## config.mk

```make
export PLATFORM = asap7
export DESIGN_NAME = mem_arbiter
export DESIGN_NICKNAME = d
export VERILOG_FILES = /design/src/rtl/mem_arbiter.sv
export SDC_FILE = /design/constraint.sdc
export NUM_CORES = 1
export LEC_CHECK = 0
export BUFFER_PORTS_ARGS = -buffer_cell BUFx2_ASAP7_75t_R
export CAP_MARGIN = 20
export CORE_MARGIN = 1.5
export CORE_UTILIZATION = 52
export CORNER = BC
export DETAILED_ROUTE_END_ITERATION = 7
export HOLD_SLACK_MARGIN = 6.0
export PLACE_DENSITY = 0.92
export RECOVER_POWER = 25
export SYNTH_ARGS = -nofsm -noshare
export SYNTH_HDL_FRONTEND = slang
export SYNTH_SLANG_ARGS = --single-unit
```

## constraint.sdc

```tcl
# times in ps, capacitances in fF
create_clock -name i_clk -period 240 [get_ports i_clk]
set_input_delay 0 -clock i_clk [delete_from_list [all_inputs] [get_ports i_clk]]
set_output_delay 0 -clock i_clk [all_outputs]
set_load 10 [all_outputs]
```

## src/rtl/mem_arbiter.sv

```systemverilog
// mem_arbiter: shares one memory port between instruction fetch and data
// load/store. One outstanding transaction, round-robin on contention, and a
// WAIT-state response timeout so a hung memory cannot stall the core forever.
module mem_arbiter #(
   parameter int unsigned AW      = 32,
   parameter int unsigned DW      = 32,
   parameter int unsigned TIMEOUT = 255
) (
   input  logic            i_clk,
   input  logic            i_rst_n,
   // instruction fetch port
   input  logic            i_if_req,
   input  logic [AW-1:0]   i_if_addr,
   output logic            o_if_gnt,
   output logic            o_if_rvalid,
   output logic [DW-1:0]   o_if_rdata,
   output logic            o_if_err,
   // data port
   input  logic            i_d_req,
   input  logic            i_d_we,
   input  logic [AW-1:0]   i_d_addr,
   input  logic [DW-1:0]   i_d_wdata,
   input  logic [DW/8-1:0] i_d_wstrb,
   output logic            o_d_gnt,
   output logic            o_d_rvalid,
   output logic [DW-1:0]   o_d_rdata,
   output logic            o_d_err,
   // memory port
   output logic            o_m_req,
   output logic            o_m_we,
   output logic [AW-1:0]   o_m_addr,
   output logic [DW-1:0]   o_m_wdata,
   output logic [DW/8-1:0] o_m_wstrb,
   input  logic            i_m_gnt,
   input  logic            i_m_rvalid,
   input  logic [DW-1:0]   i_m_rdata,
   // status
   output logic            o_busy
);

   localparam int unsigned CW    = (TIMEOUT == 0) ? 1 : $clog2(TIMEOUT + 1);
   localparam bit          TO_EN = (TIMEOUT != 0);
   localparam logic        OWN_IF = 1'b0;
   localparam logic        OWN_D  = 1'b1;

   typedef enum logic [1:0] {
      S_IDLE  = 2'd0,
      S_ISSUE = 2'd1,
      S_WAIT  = 2'd2
   } state_t;

   state_t          state;
   logic            last_owner;   // owner of the current / most recent transaction
   logic [CW-1:0]   cnt;

   logic            sel_d;
   logic            to_hit;
   logic            rsp_ok;
   logic            rsp_to;
   logic            rsp_fire;

   // Owner selection and response qualification for the current cycle
   always_comb begin
      sel_d    = i_d_req & (~i_if_req | (last_owner == OWN_IF));
      to_hit   = TO_EN && (cnt == CW'(TIMEOUT));
      rsp_ok   = ((state == S_ISSUE) & i_m_gnt & i_m_rvalid) |
                 ((state == S_WAIT) & i_m_rvalid);
      rsp_to   = (state == S_WAIT) & ~i_m_rvalid & to_hit;
      rsp_fire = rsp_ok | rsp_to;
   end

   // Arbiter FSM with registered grant, memory-request and response outputs
   always_ff @(posedge i_clk or negedge i_rst_n) begin
      if (!i_rst_n) begin
         state       <= S_IDLE;
         last_owner  <= OWN_IF;
         cnt         <= '0;
         o_if_gnt    <= 1'b0;
         o_if_rvalid <= 1'b0;
         o_if_rdata  <= '0;
         o_if_err    <= 1'b0;
         o_d_gnt     <= 1'b0;
         o_d_rvalid  <= 1'b0;
         o_d_rdata   <= '0;
         o_d_err     <= 1'b0;
         o_m_req     <= 1'b0;
         o_m_we      <= 1'b0;
         o_m_addr    <= '0;
         o_m_wdata   <= '0;
         o_m_wstrb   <= '0;
         o_busy      <= 1'b0;
      end else begin
         // pulses default low every cycle
         o_if_gnt    <= 1'b0;
         o_d_gnt     <= 1'b0;
         o_if_rvalid <= 1'b0;
         o_d_rvalid  <= 1'b0;
         o_if_err    <= 1'b0;
         o_d_err     <= 1'b0;

         // deliver a response to whoever owns the transaction
         if (rsp_fire) begin
            if (last_owner == OWN_D) begin
               o_d_rvalid <= 1'b1;
               o_d_err    <= rsp_to;
               if (!rsp_to && !o_m_we) begin
                  o_d_rdata <= i_m_rdata;
               end
            end else begin
               o_if_rvalid <= 1'b1;
               o_if_err    <= rsp_to;
               if (!rsp_to) begin
                  o_if_rdata <= i_m_rdata;
               end
            end
         end

         case (state)
            S_IDLE: begin
               if (i_if_req || i_d_req) begin
                  last_owner <= sel_d;
                  o_m_req    <= 1'b1;
                  o_busy     <= 1'b1;
                  state      <= S_ISSUE;
                  if (sel_d) begin
                     o_d_gnt   <= 1'b1;
                     o_m_we    <= i_d_we;
                     o_m_addr  <= i_d_addr;
                     o_m_wdata <= i_d_wdata;
                     o_m_wstrb <= i_d_wstrb;
                  end else begin
                     o_if_gnt  <= 1'b1;
                     o_m_we    <= 1'b0;
                     o_m_addr  <= i_if_addr;
                     o_m_wdata <= '0;
                     o_m_wstrb <= '0;
                  end
               end
            end

            S_ISSUE: begin
               // no timeout here: memory may stall the grant indefinitely
               if (i_m_gnt) begin
                  o_m_req <= 1'b0;
                  cnt     <= '0;
                  if (i_m_rvalid) begin
                     state  <= S_IDLE;
                     o_busy <= 1'b0;
                  end else begin
                     state  <= S_WAIT;
                  end
               end
            end

            S_WAIT: begin
               if (i_m_rvalid || to_hit) begin
                  state  <= S_IDLE;
                  o_busy <= 1'b0;
               end else begin
                  cnt <= cnt + CW'(1);
               end
            end

            default: begin
               state  <= S_IDLE;
               o_busy <= 1'b0;
            end
         endcase
      end
   end

endmodule

```

---- Word-level counts from Yosys, hierarchy flattened ----
Index checks and enable logic that the tools add are counted.
cells by class
  add/subtract/negate cells ............... 1
  equality and inequality tests ........... 8
  bitwise logic cells ..................... 13
  reductions and logical operators ........ 15
  multiplexer cells ....................... 33
operators by type and width
  kind                   number
  $mux W32               2
  $mux W1                20
  $mux W8                2
  $pmux W8 S2            1
  $reduce_and A3 Y1      5
  $add A8 B1 Y8 const B  1
  $eq A8 B8 Y1 const B   1
  $mux W2                4
  $ne A2 B2 Y1 const B   4
  $and A1 B1 Y1          6
  $pmux W2 S3            1
  $mux W4                1
  $not A1 Y1             4
  $reduce_and A4 Y1      1
  $reduce_bool A2 Y1     2
  $or A1 B1 Y1           3
  $pmux W1 S3            1
  $eq A2 B1 Y1 const B   1
  $eq A2 B2 Y1 const B   1
  $logic_not A1 Y1       2
  $logic_not A2 Y1       1
  $logic_or A1 B1 Y1     2
  $ne A2 B1 Y1 const B   1
  $pmux W1 S2            1
  other kinds (2)        2
word-level totals
  input port bits ......................... 139
  output and inout bits ................... 141
  logic and storage cells ................. 87
  register bits ........................... 152

---- Depth between registers and ports, before layout ----
Gate-level depths: netlist of the first run.
  word-level depth ........................ 6
  mapped depth ............................ 7
  gate-level depth less buffers ........... 4

---- Worst setup path after synthesis of the first run ----
OpenSTA, ideal clock, no wires.
  path type ............................... register -> register
  start point ............................. register o_m_we
  end point ............................... register o_d_rdata[12]
  clock period less this slack ............ 184.1 ps
  stages on the path, launching flop included .. 7
  data arrival time ....................... 169.4 ps
  buffers on the path ..................... 2
  library setup time ...................... 14.8 ps
  setup slack ............................. 55.9 ps
  required time ........................... 225.2 ps
  cells stage by stage .................... DFFASRHQNx1 > INVx1 > OR3x1 > BUFx3 > BUFx2 > AO211x2 > OA21x2
between the ends
  cells in the longest elaborated chain, start to end .. 3
RTL lines
  what                         RTL line  text
  start, declared              30        output logic o_m_we,
  start signal, assigned       127       o_m_we <= i_d_we;
  $logic_not A1 Y1             106       if (!rsp_to && !o_m_we) begin
  $logic_and A1 B1 Y1          106
  $reduce_and A3 Y1 (no line)  n/a
  end signal, assigned         107       o_d_rdata <= i_m_rdata;
  end, declared                26        output logic [DW-1:0] o_d_rdata,
No other way between the ends.
A chain may end at the register's enable or synchronous reset.

---- Worst setup path in the final report of the first run ----
  start point ............................. register state[1]
  end point ............................... register o_d_rdata[31]
between the ends
  cells in the longest elaborated chain, start to end .. 6
  elaborated cells between the ends (all ways) .. 12
  those cells by class .................... eq/ne: 2; bitwise: 7; reduce/logical: 3
RTL lines
  what                                                        RTL line    text
  start, declared                                             52          state_t state;
  start signal, assigned                                      75          state <= S_IDLE;
  start signal, assigned                                      124         state <= S_ISSUE;
  start signal, assigned                                      147         state <= S_IDLE;
  $eq A2 B1 Y1 / $eq A2 B2 Y1 (equally long branches)         66, 67, 68
  $and A1 B1 Y1 (on tied branches) (2 in a row)               66, 68
  $or A1 B1 Y1 / $logic_not A1 Y1 (equally long branches)     n/a
  $or A1 B1 Y1 / $logic_and A1 B1 Y1 (equally long branches)  69, 106
  $reduce_and A3 Y1 (no line) *                               n/a
Mark *: on every way between the ends. The rest lies on a longest branch, timed or not.

==> results of run 1 <==
==> sequential cells by signal, summed over array words and instances, names as in the netlist <==
| signal | flops |
|---|---|
| o_d_rdata | 32 |
| o_if_rdata | 32 |
| o_m_addr | 32 |
| o_m_wdata | 32 |
| cnt | 8 |
| o_m_wstrb | 4 |
| state | 2 |
| last_owner | 1 |
| o_busy | 1 |
| o_d_err | 1 |
| o_d_gnt | 1 |
| o_d_rvalid | 1 |
| o_if_err | 1 |
| o_if_gnt | 1 |
| o_if_rvalid | 1 |
| o_m_req | 1 |
| o_m_we | 1 |
==> layout make-up <==
class	count	area (um2)	area share
clock buffer	22	4.097	0.02387
tap	102	2.974	0.01733
multi-input combinational	262	33.78	0.1968
tie	152	6.648	0.03873
sequential	152	57.62	0.3357
clock inverter	9	0.8019	0.004672
timing repair buffer	806	59.12	0.3444
inverter	150	6.605	0.03848
==> per-layer routing <==
layer / vias up / wire, um / GRT usage
M1: 3845 / - / -
M2: 6028 / 1094 / 0.2845
M3: 1984 / 2233 / 0.2940
M4: 274 / 987 / 0.07902
M5: 10 / 310 / 0.04494
M6: 0 / 9 / 0
M7: - / 0 / 0
==> final timing paths <==
path                         startpoint             end  slack, ps  cells past startpoint
setup / recovery               state[1]   o_d_rdata[31]          2                      7
hold / removal             i_d_addr[24]    o_m_addr[24]        -23                      4
setup reg to reg               state[1]   o_d_rdata[31]          2                      7
hold reg to reg                  cnt[7]          cnt[7]         45                      1
max in group asynchronous       i_rst_n    o_m_addr[24]        168                      7
min in group asynchronous       i_rst_n  o_if_rdata[14]         18                      6
==> cells in the mapped netlist <==
cell type      n  area, um2
NOR2x2         1     0.1458
NAND2x1        1    0.08748
AND3x1         3     0.2624
AO21x1        40      3.499
BUFx4f         3     0.3499
INVx1        147      6.430
AND4x1         1     0.1021
BUFx3          7     0.6124
AOI211x1       1     0.1750
AO222x2       32      5.599
AO211x2       32      7.465
AND5x1         1     0.1166
BUFx2         30      2.187
DFFASRHQNx1  152      57.62
TIEHIx1        1    0.04374
OA211x2       35      4.082
NOR2x1         7     0.6124
AND2x4         1     0.1458
OA21x2        42      4.287
XOR2x2         1     0.1604
OR4x1          2     0.2041
BUFx6f        10      1.458
OR5x1          3     0.3499
INVx2          3     0.1750
OR3x1          6     0.5249
AO32x1        37      4.316
OR2x2          1    0.08748
AOI21x1        3     0.3499
NOR3x1         1     0.1604
OAI21x1        3     0.3499
AND2x2         8     0.6998
==> worst max-delay path, delay by kind of cell (launching register included) <==
family                 cells  cell delay (ps)
AOI/OAI and AO/OA          2               45
buffers and inverters      4               89
DFF                        1               64
and+or+nand+nor            1               20
==> through the flow <==
step	util	total power, mW	cell area, um2	std cells
after floorplan	-	4.278	109.3	766
after global placement	0.6741	4.877	129.8	1114
after detailed placement	0.6741	4.915	129.8	1114
after CTS	0.7877	6.009	151.7	1378
after global routing	0.8913	6.560	171.7	1655
final	0.8913	6.487	171.7	1655
==> kinds of logic (layout without fill, tap and decap cells) <==
family / Yosys count / after routing / synth area share
AO/OA/AOI/OAI: 225 / 225 / 0.2934
buffers and inverters: 200 / 987 / 0.1092
XOR/XNOR: 1 / 1 / 0.001562
AND/OR/NAND/NOR: 36 / 36 / 0.03409
other: 1 / 152 / 0.0004261
flip-flops: 152 / 152 / 0.5613
==> power by group through the flow <==
stage / combinational (mW) / clock (mW) / sequential (mW)
3_5_place_dp: 3.25 / 0 / 1.66
3_3_place_gp: 3.23 / 0 / 1.65
6_report: 3.89 / 0.908 / 1.69
5_1_grt: 3.94 / 0.924 / 1.70
2_1_floorplan: 2.65 / 0 / 1.63
4_1_cts: 3.49 / 0.880 / 1.64
==> flow_summary.json, run 1 <==
{
  "cp_common_cell": "BUFx2",
  "fin_nets": 1680,
  "criticalPathCategory": "reg -> reg",
  "cp-start-kind": "flip-flop",
  "tritoncts": "built",
  "area_growth_pct": 67.21,
  "num_rows": 51,
  "critPathMaxStageDelay_ps": 64,
  "grt-ovfl-total": 0,
  "netlist_area_um2": 102.7,
  "worstPathMaxFanout": 29,
  "setup_ws_ps": 1.525,
  "viasPerCell": 7.336,
  "crit_required_ps": 288,
  "final_max_slew_viol_count": 0,
  "layout.filler_cells": 492,
  "initialDrtViolationCount": 454,
  "drc": 0,
  "grt_pass1_wl_um": 5136,
  "crit_chain": "INVx2 -> OR3x1 -> BUFx3 -> AO211x2 -> BUFx2 -> OA21x2 -> BUFx2",
  "mostFrequentLayoutCell": "BUFx2",
  "clk_latency_ps": 65,
  "fin_skew_ps": 6.436,
  "h-tree-depth": 4,
  "final_cell_mix": "795 x BUFx2, 152 x DFFASRHQNx1, 152 x TIEHIx1, 147 x INVx1, 42 x OA21x2",
  "hold_buffers": 233,
  "ys_warn_count": 1,
  "arrival_ps": 286,
  "routabilityCongestion": 0.6056,
  "port_buffers": 279,
  "die_x_um": 17.05,
  "yosysUniqueCellTypes": 31,
  "dr_total_vias": 12141,
  "p_int_mw": 3.309,
  "cts_setup_buffers": 0,
  "clk_path_buf_depth": 2,
  "power_density_nw_per_um2": 37790,
  "die-area_um2": 290.7,
  "timing.slew.headroom": 0.5163,
  "finalSetupTns_ps": 0,
  "antennaDiodeCount": 0,
  "grt_max_degree": 71,
  "worst_hold_path_type": "in -> reg",
  "clkPwrFrac": 0.140,
  "whs_ps": -22.96,
  "crit_path_top_delay_cell": "DFFASRHQNx1",
  "dp_slack_ps": 38.05,
  "ys_seq_elements": 152,
  "fin_crit_sh": 0.9936,
  "hold_viol": 32,
  "finalSetupViolCount": 0,
  "drt_wl_total_um": 4636,
  "fp.coreArea_um2": 192.6,
  "tightest_slew_ps": 154.8,
  "leakagePower_nw": 82.11,
  "ioPinCount": 280,
  "yosysSeqAreaShare": 0.5613,
  "clk_root_buffer_cell": "BUFx4",
  "failed_checks": "hold timing",
  "seqPwrFrac": 0.260,
  "start_util": 0.5330,
  "avgSynthCellArea_um2": 0.1669,
  "wire_per_inst_um": 2.801,
  "clock_sinks": 152,
  "fmax_ghz": 4.193,
  "peakVddDrop_v": 0.01178,
  "die_h_um": 17.05,
  "grt.total_usage": 0.1430,
  "drive_gt1_frac": 0.6394,
  "power.switching_mw": 3.178,
  "syn_inst": 615,
  "numCtsBuffers": 17,
  "cp-end-kind": "flip-flop",
  "firstDrtPassIters": 4,
  "post_cts_resized": 0,
  "ant_nets": 0,
  "place_hpwl_um": 2059,
  "cts.reportedPaths.clkPinSlew_ps": 14,
  "power_frac_comb": 0.600,
  "status": "finished, violations left",
  "fin_crit_ps": 238.5,
  "switching_share": 0.4899,
  "drv_cap": 0,
  "grt_pass1_vias": 9073
}
No activity file was read; power rests on OpenSTA's default activity.
==> run 2, diff against run 1 <==
==> constraint.sdc (replaced) <==
# times in ps, capacitances in fF
create_clock -name i_clk -period 240 [get_ports i_clk]
set_input_delay 36 -clock i_clk [delete_from_list [all_inputs] [get_ports i_clk]]
set_output_delay 36 -clock i_clk [all_outputs]
set_load 10 [all_outputs]
==> run 2 against run 1 <==
Effect of this change: the flow now finishes without violations; fmax is 4.6% higher; design area is 11% lower; hold slack better by 30 ps; global-route usage hardly changed.
==> flow_summary.json, run 2 (same netlist as run 1, synthesis figures left out) <==
{
  "arrival_ps": 277,
  "tritoncts": "built",
  "numCtsBuffers": 17,
  "finalSetupTns_ps": 0,
  "grt_max_degree": 44,
  "reg2reg_setup_slack_ps": 12,
  "firstDrtPassIters": 4,
  "hold_start": "i_m_rdata[17]",
  "port_buffers": 279,
  "worst_hold_path_type": "in -> reg",
  "stdcell_area_um2": 152.2,
  "place_hpwl_um": 2076,
  "cp-end-kind": "flip-flop",
  "leakagePower_nw": 68.31,
  "h-tree-depth": 4,
  "final_max_slew_viol_count": 0,
  "initialDrtViolationCount": 345,
  "drv_cap": 0,
  "final_cell_mix": "529 x BUFx2, 152 x DFFASRHQNx1, 152 x TIEHIx1, 147 x INVx1, 42 x OA21x2",
  "timing.slew.headroom": 0.6383,
  "grt_pass1_wl_um": 5168,
  "die_x_um": 17.05,
  "drt_wl_total_um": 3694,
  "die_h_um": 17.05,
  "ant_nets": 0,
  "mostFrequentLayoutCell": "BUFx2",
  "crit_path_top_delay_cell": "DFFASRHQNx1",
  "rsz0062_at_grt": "false",
  "peakVddDrop_v": 0.01096,
  "ioPinCount": 280,
  "fp.coreArea_um2": 192.6,
  "fin_util": 0.7905,
  "m3_length_um": 1777,
  "criticalPathCategory": "reg -> reg",
  "cts.reportedPaths.clkPinSlew_ps": 13,
  "fmax_ghz": 4.385,
  "status": "finished clean",
  "drc": 0,
  "critPathMaxStageDelay_ps": 64,
  "fin_crit_sh": 0.9501,
  "drt-m2-wl_um": 931,
  "die-area_um2": 290.7,
  "tightest_slew_ps": 115.7,
  "num_rows": 51,
  "fin_skew_ps": 4.457,
  "wire_per_inst_um": 2.659,
  "crit_required_ps": 289,
  "dpl_cell_area_um2": 129.9,
  "grt.total_usage": 0.1435,
  "cts_setup_buffers": 0,
  "whs_ps": 7.037,
  "fin_nets": 1415,
  "clock_sinks": 152,
  "worstReg2RegStart": "state[0]",
  "start_util": 0.5330,
  "worstPathMaxFanout": 33,
  "viasPerCell": 7.373,
  "hold_viol": 0,
  "antennaDiodeCount": 0,
  "power_density_nw_per_um2": 40340,
  "fin_crit_ps": 228.0,
  "grt_pass1_vias": 9246,
  "dr_total_vias": 10241,
  "critPathLaunch": "state[0]",
  "finalSetupViolCount": 0,
  "crit_chain": "AND2x4 -> OAI21x1 -> NOR2x2 -> AO222x2 -> BUFx2",
  "clk_latency_ps": 63,
  "routabilityCongestion": 0.6056,
  "clk_path_buf_depth": 2,
  "clk_root_buffer_cell": "BUFx4",
  "grt-ovfl-total": 0,
  "cp-start-kind": "flip-flop",
  "area_growth_pct": 48.30,
  "drive_gt1_frac": 0.5649,
  "m4WireLength_um": 744
}
==> run 2: metal layers <==
layer | share of wire | vias to the layer above | global-route usage
M1 | - | 3314 | -
M4 | 0.20 | 220 | 0.07302
M3 | 0.48 | 1498 | 0.2914
M7 | 0 | - | 0
M2 | 0.25 | 5207 | 0.2884
M6 | 0 | 0 | 0
M5 | 0.065 | 2 | 0.05297
==> run 2: what timing repair did <==
| action | in CTS | in global routing |
|---|---|---|
| resized for setup | 0 | 0 |
| endpoints found under the hold margin | 143 | 14 |
| hold buffers | 230 | 13 |
==> run 2: path summary, 6_finish.rpt <==
path,to,cells past startpoint
max in group asynchronous,cnt[4],5
min in group asynchronous,o_if_rdata[12],4
max reg2reg,o_m_addr[9],5
min reg2reg,cnt[7],1
min,o_d_rdata[17],4
max,o_m_addr[9],5
==> run 2: through the flow <==
step	power (mW)	std cells	setup WS, ps
4_1_cts	6.008	1376	27.57
5_1_grt	6.244	1389	13.22
6_report	6.142	1389	11.97
3_3_place_gp	4.879	1116	42.82
3_5_place_dp	4.919	1116	41.16
2_1_floorplan	4.278	766	55.85
==> run 2: critical path: cells and delay by family, from the launching register on <==
kind            cells  cell delay, ps
buf+inv             1              15
simple gates        2              69
flops               1              64
compound gates      2              54
==> run 2: layout make-up <==
type	count	area, um2
sequential	152	57.62
fill	659	40.34
timing repair buffer	541	39.64
multi-input combinational	262	33.78
tie	152	6.648
inverter	150	6.605
clock buffer	24	4.505
tap	102	2.974
clock inverter	6	0.4666
==> run 2: power by group <==
part           internal, mW  leakage, nW  switching [mW]  total, mW
Sequential             1.49         17.2           0.167       1.66
Clock                 0.529         4.53           0.388      0.917
Combinational          1.14         46.5            2.43       3.57
Total                  3.16         68.3            2.99       6.14
